File: config.mk
export PLATFORM = ihp-sg13g2
export DESIGN_NAME = fv_ct_combine_flat
export DESIGN_NICKNAME = d
export VERILOG_FILES = /design/src/rtl/fv_ct_combine_if.sv /design/src/rtl/fv_ct_combine.sv /design/src/flat_wrapper.sv
export SDC_FILE = /design/constraint.sdc
export NUM_CORES = 1
export LEC_CHECK = 0
export BUFFER_PORTS_ARGS = -buffer_cell sg13g2_buf_2
export CORE_ASPECT_RATIO = 0.8
export CORE_MARGIN = 18
export CORE_UTILIZATION = 60
export CTS_CLUSTER_SIZE = 7
export DETAILED_ROUTE_END_ITERATION = 12
export GPL_TIMING_DRIVEN = 0
export PLACE_DENSITY = 0.84
export SLEW_MARGIN = 10
export SYNTH_ARGS = -nofsm -noshare
export SYNTH_HDL_FRONTEND = slang
export SYNTH_SLANG_ARGS = --single-unit
File: constraint.sdc
create_clock -name clk -period 7 [get_ports clk]
set_input_delay 1.4 -clock clk [delete_from_list [all_inputs] [get_ports clk]]
set_output_delay 1.4 -clock clk [all_outputs]
set_load 0.03 [all_outputs]
File: src/rtl/fv_ct_combine_if.sv
// ============================================================================
//  Module   : axis_if
//  Purpose  : Minimal AXI-stream style bundle (data, vld, rdy, last) used for
//             the product, error, plaintext and ciphertext coefficient streams.
//  Revision : 1.0 - initial release
// ============================================================================
`default_nettype none

interface axis_if #(
    parameter int W = 8
);
    logic [W-1:0] data;
    logic         vld;
    logic         rdy;
    logic         last;

    // Source side drives payload and valid, sink side drives ready
    modport master (output data, output vld, output last, input  rdy);
    modport slave  (input  data, input  vld, input  last, output rdy);
endinterface

`default_nettype wire

File: src/rtl/fv_ct_combine.sv
// ============================================================================
//  Module   : fv_ct_combine
//  Purpose  : FV ciphertext combine stage. Computes c = z + e + delta*m
//             mod 2^QW per coefficient (delta = 2^(QW-TW)), enforces
//             N-beat polynomial framing, buffers two output beats against
//             backpressure and drains between polynomials.
//  Revision : 1.0 - initial release
// ============================================================================
`default_nettype none

module fv_ct_combine #(
    parameter int N  = 16,
    parameter int QW = 64,
    parameter int TW = 1,
    parameter int EW = 4
) (
    input  wire logic clk,
    input  wire logic a_rst_n,
    axis_if.slave     z,
    axis_if.slave     e,
    axis_if.slave     m,
    axis_if.master    c,
    output logic      len_err,
    output logic      done
);

    localparam int            CW          = $clog2(N);
    localparam logic [CW-1:0] C_LAST_BEAT = CW'(N - 1);

    localparam logic [1:0] ST_RESET  = 2'd0;
    localparam logic [1:0] ST_STREAM = 2'd1;
    localparam logic [1:0] ST_DRAIN  = 2'd2;

    logic [1:0]    state_q, state_d;
    logic [CW-1:0] cnt_q, cnt_d;
    logic [1:0]    buf_cnt_q;
    logic [QW-1:0] data0_q, data1_q;
    logic          last0_q, last1_q;
    logic          len_err_q, done_q;

    logic          w_rdy;
    logic          w_accept;
    logic          w_pop;
    logic          w_cvld;
    logic          w_at_end;
    logic          w_any_last;
    logic          w_final;
    logic          w_exact;
    logic [QW-1:0] w_e_ext;
    logic [QW-1:0] w_m_ext;
    logic [QW-1:0] w_sum;

    // Input ready depends only on registered state so it never combinationally
    // follows the input valids or the output ready.
    assign w_rdy    = (state_q == ST_STREAM) && (buf_cnt_q < 2'd2);
    assign w_accept = w_rdy && z.vld && e.vld && m.vld;
    assign w_cvld   = (buf_cnt_q != 2'd0);
    assign w_pop    = w_cvld && c.rdy;

    // Any stream flagging last closes the polynomial; only a clean close at
    // beat N-1 with all three lasts set is error-free.
    assign w_at_end   = (cnt_q == C_LAST_BEAT);
    assign w_any_last = z.last || e.last || m.last;
    assign w_final    = w_at_end || w_any_last;
    assign w_exact    = w_at_end && z.last && e.last && m.last;

    // Error is signed and sign-extended; plaintext lands in the top TW bits.
    assign w_e_ext = QW'($signed(e.data));
    assign w_m_ext = QW'(m.data) << (QW - TW);
    assign w_sum   = z.data + w_e_ext + w_m_ext;

    assign z.rdy   = w_rdy;
    assign e.rdy   = w_rdy;
    assign m.rdy   = w_rdy;
    assign c.data  = data0_q;
    assign c.vld   = w_cvld;
    assign c.last  = last0_q && w_cvld;
    assign len_err = len_err_q;
    assign done    = done_q;

    // Next-state and beat counter: framing closes on the final beat and the
    // block waits in drain until that beat leaves on c.
    always_comb begin
        state_d = state_q;
        cnt_d   = cnt_q;
        case (state_q)
            ST_RESET: begin
                state_d = ST_STREAM;
            end
            ST_STREAM: begin
                if (w_accept) begin
                    if (w_final) begin
                        cnt_d   = '0;
                        state_d = ST_DRAIN;
                    end else begin
                        cnt_d = cnt_q + CW'(1);
                    end
                end
            end
            ST_DRAIN: begin
                if (w_pop && last0_q) begin
                    state_d = ST_STREAM;
                end
            end
            default: begin
                state_d = ST_RESET;
            end
        endcase
    end

    // State, counter and the two one-cycle status pulses.
    always_ff @(posedge clk or negedge a_rst_n) begin
        if (!a_rst_n) begin
            state_q   <= ST_RESET;
            cnt_q     <= '0;
            len_err_q <= 1'b0;
            done_q    <= 1'b0;
        end else begin
            state_q   <= state_d;
            cnt_q     <= cnt_d;
            len_err_q <= w_accept && w_final && !w_exact;
            done_q    <= (state_q == ST_DRAIN) && w_pop && last0_q;
        end
    end

    // Two-entry output FIFO; entry 0 is the head presented on c.
    always_ff @(posedge clk or negedge a_rst_n) begin
        if (!a_rst_n) begin
            buf_cnt_q <= 2'd0;
            data0_q   <= '0;
            data1_q   <= '0;
            last0_q   <= 1'b0;
            last1_q   <= 1'b0;
        end else begin
            case ({w_accept, w_pop})
                2'b10: begin
                    if (buf_cnt_q == 2'd0) begin
                        data0_q <= w_sum;
                        last0_q <= w_final;
                    end else begin
                        data1_q <= w_sum;
                        last1_q <= w_final;
                    end
                    buf_cnt_q <= buf_cnt_q + 2'd1;
                end
                2'b01: begin
                    data0_q   <= data1_q;
                    last0_q   <= last1_q;
                    buf_cnt_q <= buf_cnt_q - 2'd1;
                end
                2'b11: begin
                    if (buf_cnt_q == 2'd2) begin
                        data0_q <= data1_q;
                        last0_q <= last1_q;
                        data1_q <= w_sum;
                        last1_q <= w_final;
                    end else begin
                        data0_q <= w_sum;
                        last0_q <= w_final;
                    end
                end
                default: begin
                end
            endcase
        end
    end

endmodule

`default_nettype wire

File: src/flat_wrapper.sv
// flat-port wrapper written by rule: the top's interface ports become plain ports
module fv_ct_combine_flat 
#(
    parameter int N  = 16,
    parameter int QW = 64,
    parameter int TW = 1,
    parameter int EW = 4
)
  (clk, a_rst_n, len_err, done, z_data, z_vld, z_last, z_rdy, e_data, e_vld, e_last, e_rdy, m_data, m_vld, m_last, m_rdy, c_data, c_vld, c_last, c_rdy);
  axis_if #(.W(64)) z_i ();
  axis_if #(.W(4)) e_i ();
  axis_if #(.W(1)) m_i ();
  axis_if #(.W(64)) c_i ();
  input  wire logic clk;
  input  wire logic a_rst_n;
  output logic len_err;
  output logic done;
  input wire logic [$bits(z_i.data)-1:0] z_data;
  input wire logic [$bits(z_i.vld)-1:0] z_vld;
  input wire logic [$bits(z_i.last)-1:0] z_last;
  output wire logic [$bits(z_i.rdy)-1:0] z_rdy;
  input wire logic [$bits(e_i.data)-1:0] e_data;
  input wire logic [$bits(e_i.vld)-1:0] e_vld;
  input wire logic [$bits(e_i.last)-1:0] e_last;
  output wire logic [$bits(e_i.rdy)-1:0] e_rdy;
  input wire logic [$bits(m_i.data)-1:0] m_data;
  input wire logic [$bits(m_i.vld)-1:0] m_vld;
  input wire logic [$bits(m_i.last)-1:0] m_last;
  output wire logic [$bits(m_i.rdy)-1:0] m_rdy;
  output wire logic [$bits(c_i.data)-1:0] c_data;
  output wire logic [$bits(c_i.vld)-1:0] c_vld;
  output wire logic [$bits(c_i.last)-1:0] c_last;
  input wire logic [$bits(c_i.rdy)-1:0] c_rdy;
  assign z_i.data = z_data;
  assign z_i.vld = z_vld;
  assign z_i.last = z_last;
  assign z_rdy = z_i.rdy;
  assign e_i.data = e_data;
  assign e_i.vld = e_vld;
  assign e_i.last = e_last;
  assign e_rdy = e_i.rdy;
  assign m_i.data = m_data;
  assign m_i.vld = m_vld;
  assign m_i.last = m_last;
  assign m_rdy = m_i.rdy;
  assign c_data = c_i.data;
  assign c_vld = c_i.vld;
  assign c_last = c_i.last;
  assign c_i.rdy = c_rdy;
  fv_ct_combine #(.N(N), .QW(QW), .TW(TW), .EW(EW)) u_core (.clk(clk), .a_rst_n(a_rst_n), .z(z_i), .e(e_i), .m(m_i), .c(c_i), .len_err(len_err), .done(done));
endmodule
==> results of run 1 <==
worst max path at each step:
stage | from | end | slack [ns] | cells after the start
3_5_place_dp | e_data[3] | u_core.c.data[61] | 2.99 | 16
2_1_floorplan | z_data[3] | u_core.c.data[43] | 3.79 | 13
5_1_grt | e_data[3] | u_core.c.data[36] | 3.15 | 16
6_report | e_data[3] | u_core.c.data[61] | 3.28 | 16
4_1_cts | e_data[3] | u_core.c.data[36] | 3.38 | 16
3_3_place_gp | z_data[3] | u_core.c.data[59] | 3.35 | 14
per-stage QoR:
step | instances | power, W
2_1_floorplan | 1183 | 0.00210
3_3_place_gp | 1287 | 0.00237
3_5_place_dp | 1380 | 0.00243
4_1_cts | 1441 | 0.00341
5_1_grt | 1441 | 0.00354
6_report | 1441 | 0.00341
registers in the layout (all words and copies together) (netlist names):
name / cells
u_core.len_err: 1
u_core.last1_q: 1
u_core.last0_q: 1
u_core.c.data: 64
u_core.cnt_q: 4
u_core.data1_q: 64
u_core.buf_cnt_q: 2
u_core.state_q: 2
u_core.done: 1
power by group:
group	switching [W]	internal, W
combinational	0.000512	0.000286
clock	0.000301	0.000682
sequential	0.000104	0.00153
layout make-up:
cell class	instances	area, µm²	share of cell area
multi-input cells	862	9130	0.447
flip-flops and latches	140	6860	0.336
repair buffers	197	1620	0.0793
clock buffers	49	1500	0.0737
plain buffers	113	862	0.0422
inverters	68	370	0.0181
clock inverters	12	65.3	0.00320
per-layer routing:
metal | up-vias | global-route usage | share of wire
Metal5 | - | 0.000570 | 0.0039
Metal4 | 20 | 0.00668 | 0.074
Metal3 | 502 | 0.216 | 0.45
Metal2 | 4566 | 0.330 | 0.48
Metal1 | 4738 | - | -
placed cells by master, fill, tap and decap left out, types with 18 or more instances in the layout:
| master | count |
|---|---|
| a21o_1 | 58 |
| mux2_1 | 35 |
| a21oi_1 | 42 |
| inv_1 | 80 |
| a221oi_1 | 47 |
| buf_2 | 115 |
| nand2b_1 | 40 |
| nand3_1 | 42 |
| buf_1 | 192 |
| o21ai_1 | 126 |
| nand2_1 | 107 |
| xnor2_1 | 63 |
| and2_1 | 18 |
| nor2_1 | 73 |
| nor3_1 | 45 |
| nor4_1 | 26 |
| buf_8 | 33 |
| xor2_1 | 25 |
| dfrbpq_1 | 140 |
| nand4_1 | 21 |
logic make-up after synthesis:
| group | after synthesis | share of synthesized area |
|---|---|---|
| simple gates | 449 | 0.236 |
| compound gates | 288 | 0.181 |
| buf+inv | 181 | 0.0716 |
| xor+xnor | 88 | 0.0742 |
| mux | 37 | 0.0392 |
| flops | 140 | 0.398 |
==> results.cfg, run 1 <==
[final_layout]
fin_area_um2 = 20400
area_growth_pct = 18.5
num_antenna_cells = 0
nNetsFinal = 1509
layout-drive-gt1-share = 0.124
fill_cells = 1250
final_util = 0.732

[critical_path]
r2r_cells = 12
crit_type = input pin to flip-flop
crit_buf_inv = 8
worstPathMaxFanout = 8
crit_slowest_cell = a21oi_2
start_kind = input pin
crit_family = buffers and inverters
arrival_ns = 3.94
critPathRequiredTime_ns = 7.23
crit_top_cell = buf_1
crit_path_cell_trace = buf_2 -> buf_4 -> buf_1 -> buf_4 -> buf_1 -> inv_1 -> buf_1 -> buf_1 -> a21oi_1 -> or4_2 -> nand4_1 -> a21oi_2 -> a21oi_2 -> mux2_2 -> and4_1 -> nor4_2
reg2reg_from = u_core.state_q[0]
cpPeakStageDelay_ns = 0.27
worstSetupEndpointType = flip-flop
rr_endpoint = u_core.c.data[29]
r2r_setup_slack_ns = 4.73

[clock_network]
cts_root_buffer = buf_8
hold_buffers = 0
tritoncts = built
cts_buffers = 49
clk_pin_slew_worst_paths_ns = 0.02
postCtsSetupRepairBufs = 0
cts.sinks = 140
htree_levels = 5
clkLatencyLatePin_ns = 0.38
clockBufferDepth = 3
cts_resized = 0

[power_and_ir_drop]
vdd_drop_max_uv = 3670
power.density_nw_per_um2 = 167
power_leakage_nw = 608

[logic_synthesis]
yosysMostFrequentCell = dfrbpq_1
synth.distinct_cells = 33
yosys.area.top_type_share = 0.398
ys_warn_count = 1
ys_seq_elements = 140
synth_common_cells = 140 x dfrbpq_1, 126 x o21ai_1, 107 x nand2_1
avgSynthCellArea_um2 = 14.6
yosysSeqAreaShare = 0.398
synthCells = 1183
ys_top_cells_by_area = dfrbpq_1 40%, o21ai_1 6.6%, xnor2_1 5.3%, nand2_1 4.5%, a21o_1 4.3%
syn_area_um2 = 17200
synth_area_leader_cell = dfrbpq_1
syn-num-nets = 1261
synth_ff_type = dfrbpq_1

[routing]
vias = 9826
drt-metal2-wl_um = 20800
dr.pass1.iters = 5
wl_metal4_um = 3230
vias_per_cell = 6.82
drc = 0
wl_per_cell_um = 30.4
routed-wl-metal3_um = 19600
detail_route.iter0.violations = 927
ant_nets = 0
drt-total-wl_um = 43700

[timing]
timing.final.crit_period_ns = 3.72
final.period_utilization = 0.531
whs_ns = 0.270
setup_tns_ns = 0
skew_ns = 0.0125
fin_ws_ns = 3.28
drv_slew = 0
setup_violations = 0
final_hold_viol_count = 0
tightest_slew_ns = 0.425
slew_headroom = 0.831
max_freq_mhz = 269
rsz0062_at_grt = false
fanout_violations = 1

[hold_path]
min_path_type = flip-flop to flip-flop
min_from = u_core.state_q[0]
worstHoldEndpoint = u_core.state_q[0]
hold_depth = 1

[floorplan]
start_util = 0.618
design.die.area_um2 = 42300
die_h_um = 188
io_pins = 149
design.core.area_um2 = 27900
num_rows = 39
taps = 0
die_width_um = 225

[global_routing]
grt_overflow = 0
grt_max_degree = 17
first_global_vias = 9636
gr-usage-all-layers = 0.135
antenna_found_initial = 0
grt_pass1_wl_um = 66900

[place]
io_buffers = 104
place_area_um2 = 18800
pre_cts_ws_ns = 2.99
dp_hpwl_um = 34400
gp_congestion = 0.524

[job]
cap_violations = 0

[status]
outcome = finished with violations
violations = fanout limit
(Power assumes the default switching activity.)
==> run 2: changes to the inputs <==
--- a/config.mk
+++ b/config.mk
@@ -8,11 +8,11 @@
 export BUFFER_PORTS_ARGS = -buffer_cell sg13g2_buf_2
 export CORE_ASPECT_RATIO = 0.8
 export CORE_MARGIN = 18
-export CORE_UTILIZATION = 60
+export CORE_UTILIZATION = 59
 export CTS_CLUSTER_SIZE = 7
 export DETAILED_ROUTE_END_ITERATION = 12
 export GPL_TIMING_DRIVEN = 0
-export PLACE_DENSITY = 0.84
+export PLACE_DENSITY = 0.83
 export SLEW_MARGIN = 10
 export SYNTH_ARGS = -nofsm -noshare
 export SYNTH_HDL_FRONTEND = slang
==> constraint.sdc (replaced) <==
create_clock -name clk -period 3.5 [get_ports clk]
set_input_delay 0.7 -clock clk [delete_from_list [all_inputs] [get_ports clk]]
set_output_delay 0.7 -clock clk [all_outputs]
set_load 0.03 [all_outputs]
==> run 2 against run 1 <==
  * The flow still finishes with violations (fanout limit)
  * Clock skew is 0.0053 ns lower
  * Design area hardly changed
  * Global-route usage about the same
  * Clock power up 99%
  * Die area is 1.4% higher
  * Worst hold slack worse by 0.0012 ns
  * Routed wire length is 1.1% higher
  * Largest cell class unchanged
  * Largest power group unchanged
==> results.cfg, run 2 (synthesis results as in run 1) <==
[status]
outcome = finished with violations
violations = fanout limit

[hold_path]
hold_depth = 1
min_path_type = flip-flop to flip-flop

[timing]
final_hold_viol_count = 0
rsz0062_at_grt = false
skew_ns = 0.00721
setup_violations = 0
tightest_slew_ns = 0.467
final.period_utilization = 0.917
drv_slew = 0
fanout_violations = 1
timing.final.crit_period_ns = 3.21
setup_tns_ns = 0
max_freq_mhz = 311
whs_ns = 0.269
slew_headroom = 0.814

[critical_path]
r2r_cells = 12
worstPathMaxFanout = 8
crit_family = buffers and inverters
crit_slowest_cell = a21oi_2
crit_type = input pin to flip-flop
cpPeakStageDelay_ns = 0.29
worstSetupEndpointType = flip-flop
arrival_ns = 3.46
critPathRequiredTime_ns = 3.75
path_depth = 17
crit_path_cell_trace = buf_2 -> buf_4 -> buf_1 -> buf_2 -> buf_1 -> buf_2 -> buf_1 -> nand2b_1 -> o21ai_1 -> o21ai_1 -> nor2_1 -> nand4_1 -> a21oi_2 -> mux2_1 -> xor2_1 -> a21oi_1 -> a21o_1
crit_buf_inv = 7
start_kind = input pin

[final_layout]
layout_common_cells = 193 x buf_1, 140 x dfrbpq_1, 126 x o21ai_1, 115 x buf_2, 107 x nand2_1
multi_input_comb_area_um2 = 9130
ff_latch_area_um2 = 6860
area_growth_pct = 18.6
layout-drive-gt1-share = 0.123
fill_cells = 1388
mostFrequentLayoutCell = buf_1
nNetsFinal = 1510
num_antenna_cells = 0

[routing]
drt-total-wl_um = 44200
wl_per_cell_um = 30.7
vias = 9822
vias_per_cell = 6.81
ant_nets = 0
wl_metal4_um = 2830
dr.pass1.iters = 5
drc = 0
drt-metal2-wl_um = 21600
routed-wl-metal3_um = 19600
detail_route.iter0.violations = 778

[global_routing]
first_global_vias = 9563
grt_pass1_wl_um = 67300
antenna_found_initial = 0
grt_max_degree = 17
grt_overflow = 0
gr-usage-all-layers = 0.135

[floorplan]
taps = 0
io_pins = 149
die_h_um = 189
num_rows = 40
design.die.area_um2 = 42900
die_width_um = 227
design.core.area_um2 = 28800
start_util = 0.598

[power_and_ir_drop]
power_leakage_nw = 653
pwr-share-clk = 0.288
power_frac_seq = 0.478
comb_power_share = 0.235
swShare = 0.268
p_total_w = 0.00682
power.density_nw_per_um2 = 334
p_sw_w = 0.00183
p_int_w = 0.00499
vdd_drop_max_uv = 9090

[place]
dp_hpwl_um = 34700
io_buffers = 104
gp_congestion = 0.531

[clock_network]
clockBufferDepth = 3
clkLatencyLatePin_ns = 0.37
cts_resized = 0
cts_buffers = 49
postCtsSetupRepairBufs = 0
hold_buffers = 0
htree_levels = 5
cts.sinks = 140
cts_root_buffer = buf_8
tritoncts = built
clk_pin_slew_worst_paths_ns = 0.02

[job]
cap_violations = 0
run 2: cell types whose count changed in the layout (fill, tap and decap cells not counted), sizes merged:
cell / delta
buf: +1
run 2: area by class of cell:
cell class	instances	area share
timing repair buffer	198	0.0796
buffer	113	0.0422
clock buffer	49	0.0737
sequential	140	0.336
inverter	68	0.0181
multi-input combinational	862	0.447
clock inverter	12	0.00320
run 2: worst paths after layout:
kind	startpoint	to	slack (ns)
setup / recovery	e_data[3]	u_core.c.data[57]	0.29
hold / removal	u_core.state_q[0]	u_core.state_q[0]	0.27
setup reg to reg	u_core.state_q[0]	u_core.c.data[27]	1.17
hold reg to reg	u_core.state_q[0]	u_core.state_q[0]	0.27
max in group asynchronous	a_rst_n	u_core.c.data[9]	1.80
min in group asynchronous	a_rst_n	u_core.data1_q[20]	0.96
run 2: routing by layer:
layer,vias to the layer above,global-route usage,part of all wire
Metal1,4731,-,-
Metal4,16,0.00509,0.064
Metal2,4614,0.329,0.49
Metal3,461,0.216,0.44
Metal5,-,0,0.0026
run 2: per-stage QoR:
stage	area [µm²]	worst slack, ns	std cells	util
finish	20400	0.289	1442	0.709
global route	20400	0.216	1442	0.709
CTS	20400	0.425	1442	0.709
detailed placement	18800	0.0305	1381	0.654
global placement	18200	0.482	1287	0.630
floorplan	17200	0.990	1183	-
run 2: power by group through the flow:
stage          combinational [W]  clock (W)  sequential, W
2_1_floorplan           0.000675          0        0.00353
3_3_place_gp             0.00149          0        0.00325
3_5_place_dp             0.00159          0        0.00327
4_1_cts                  0.00160    0.00197        0.00325
5_1_grt                  0.00174    0.00205        0.00330
6_report                 0.00160    0.00196        0.00326
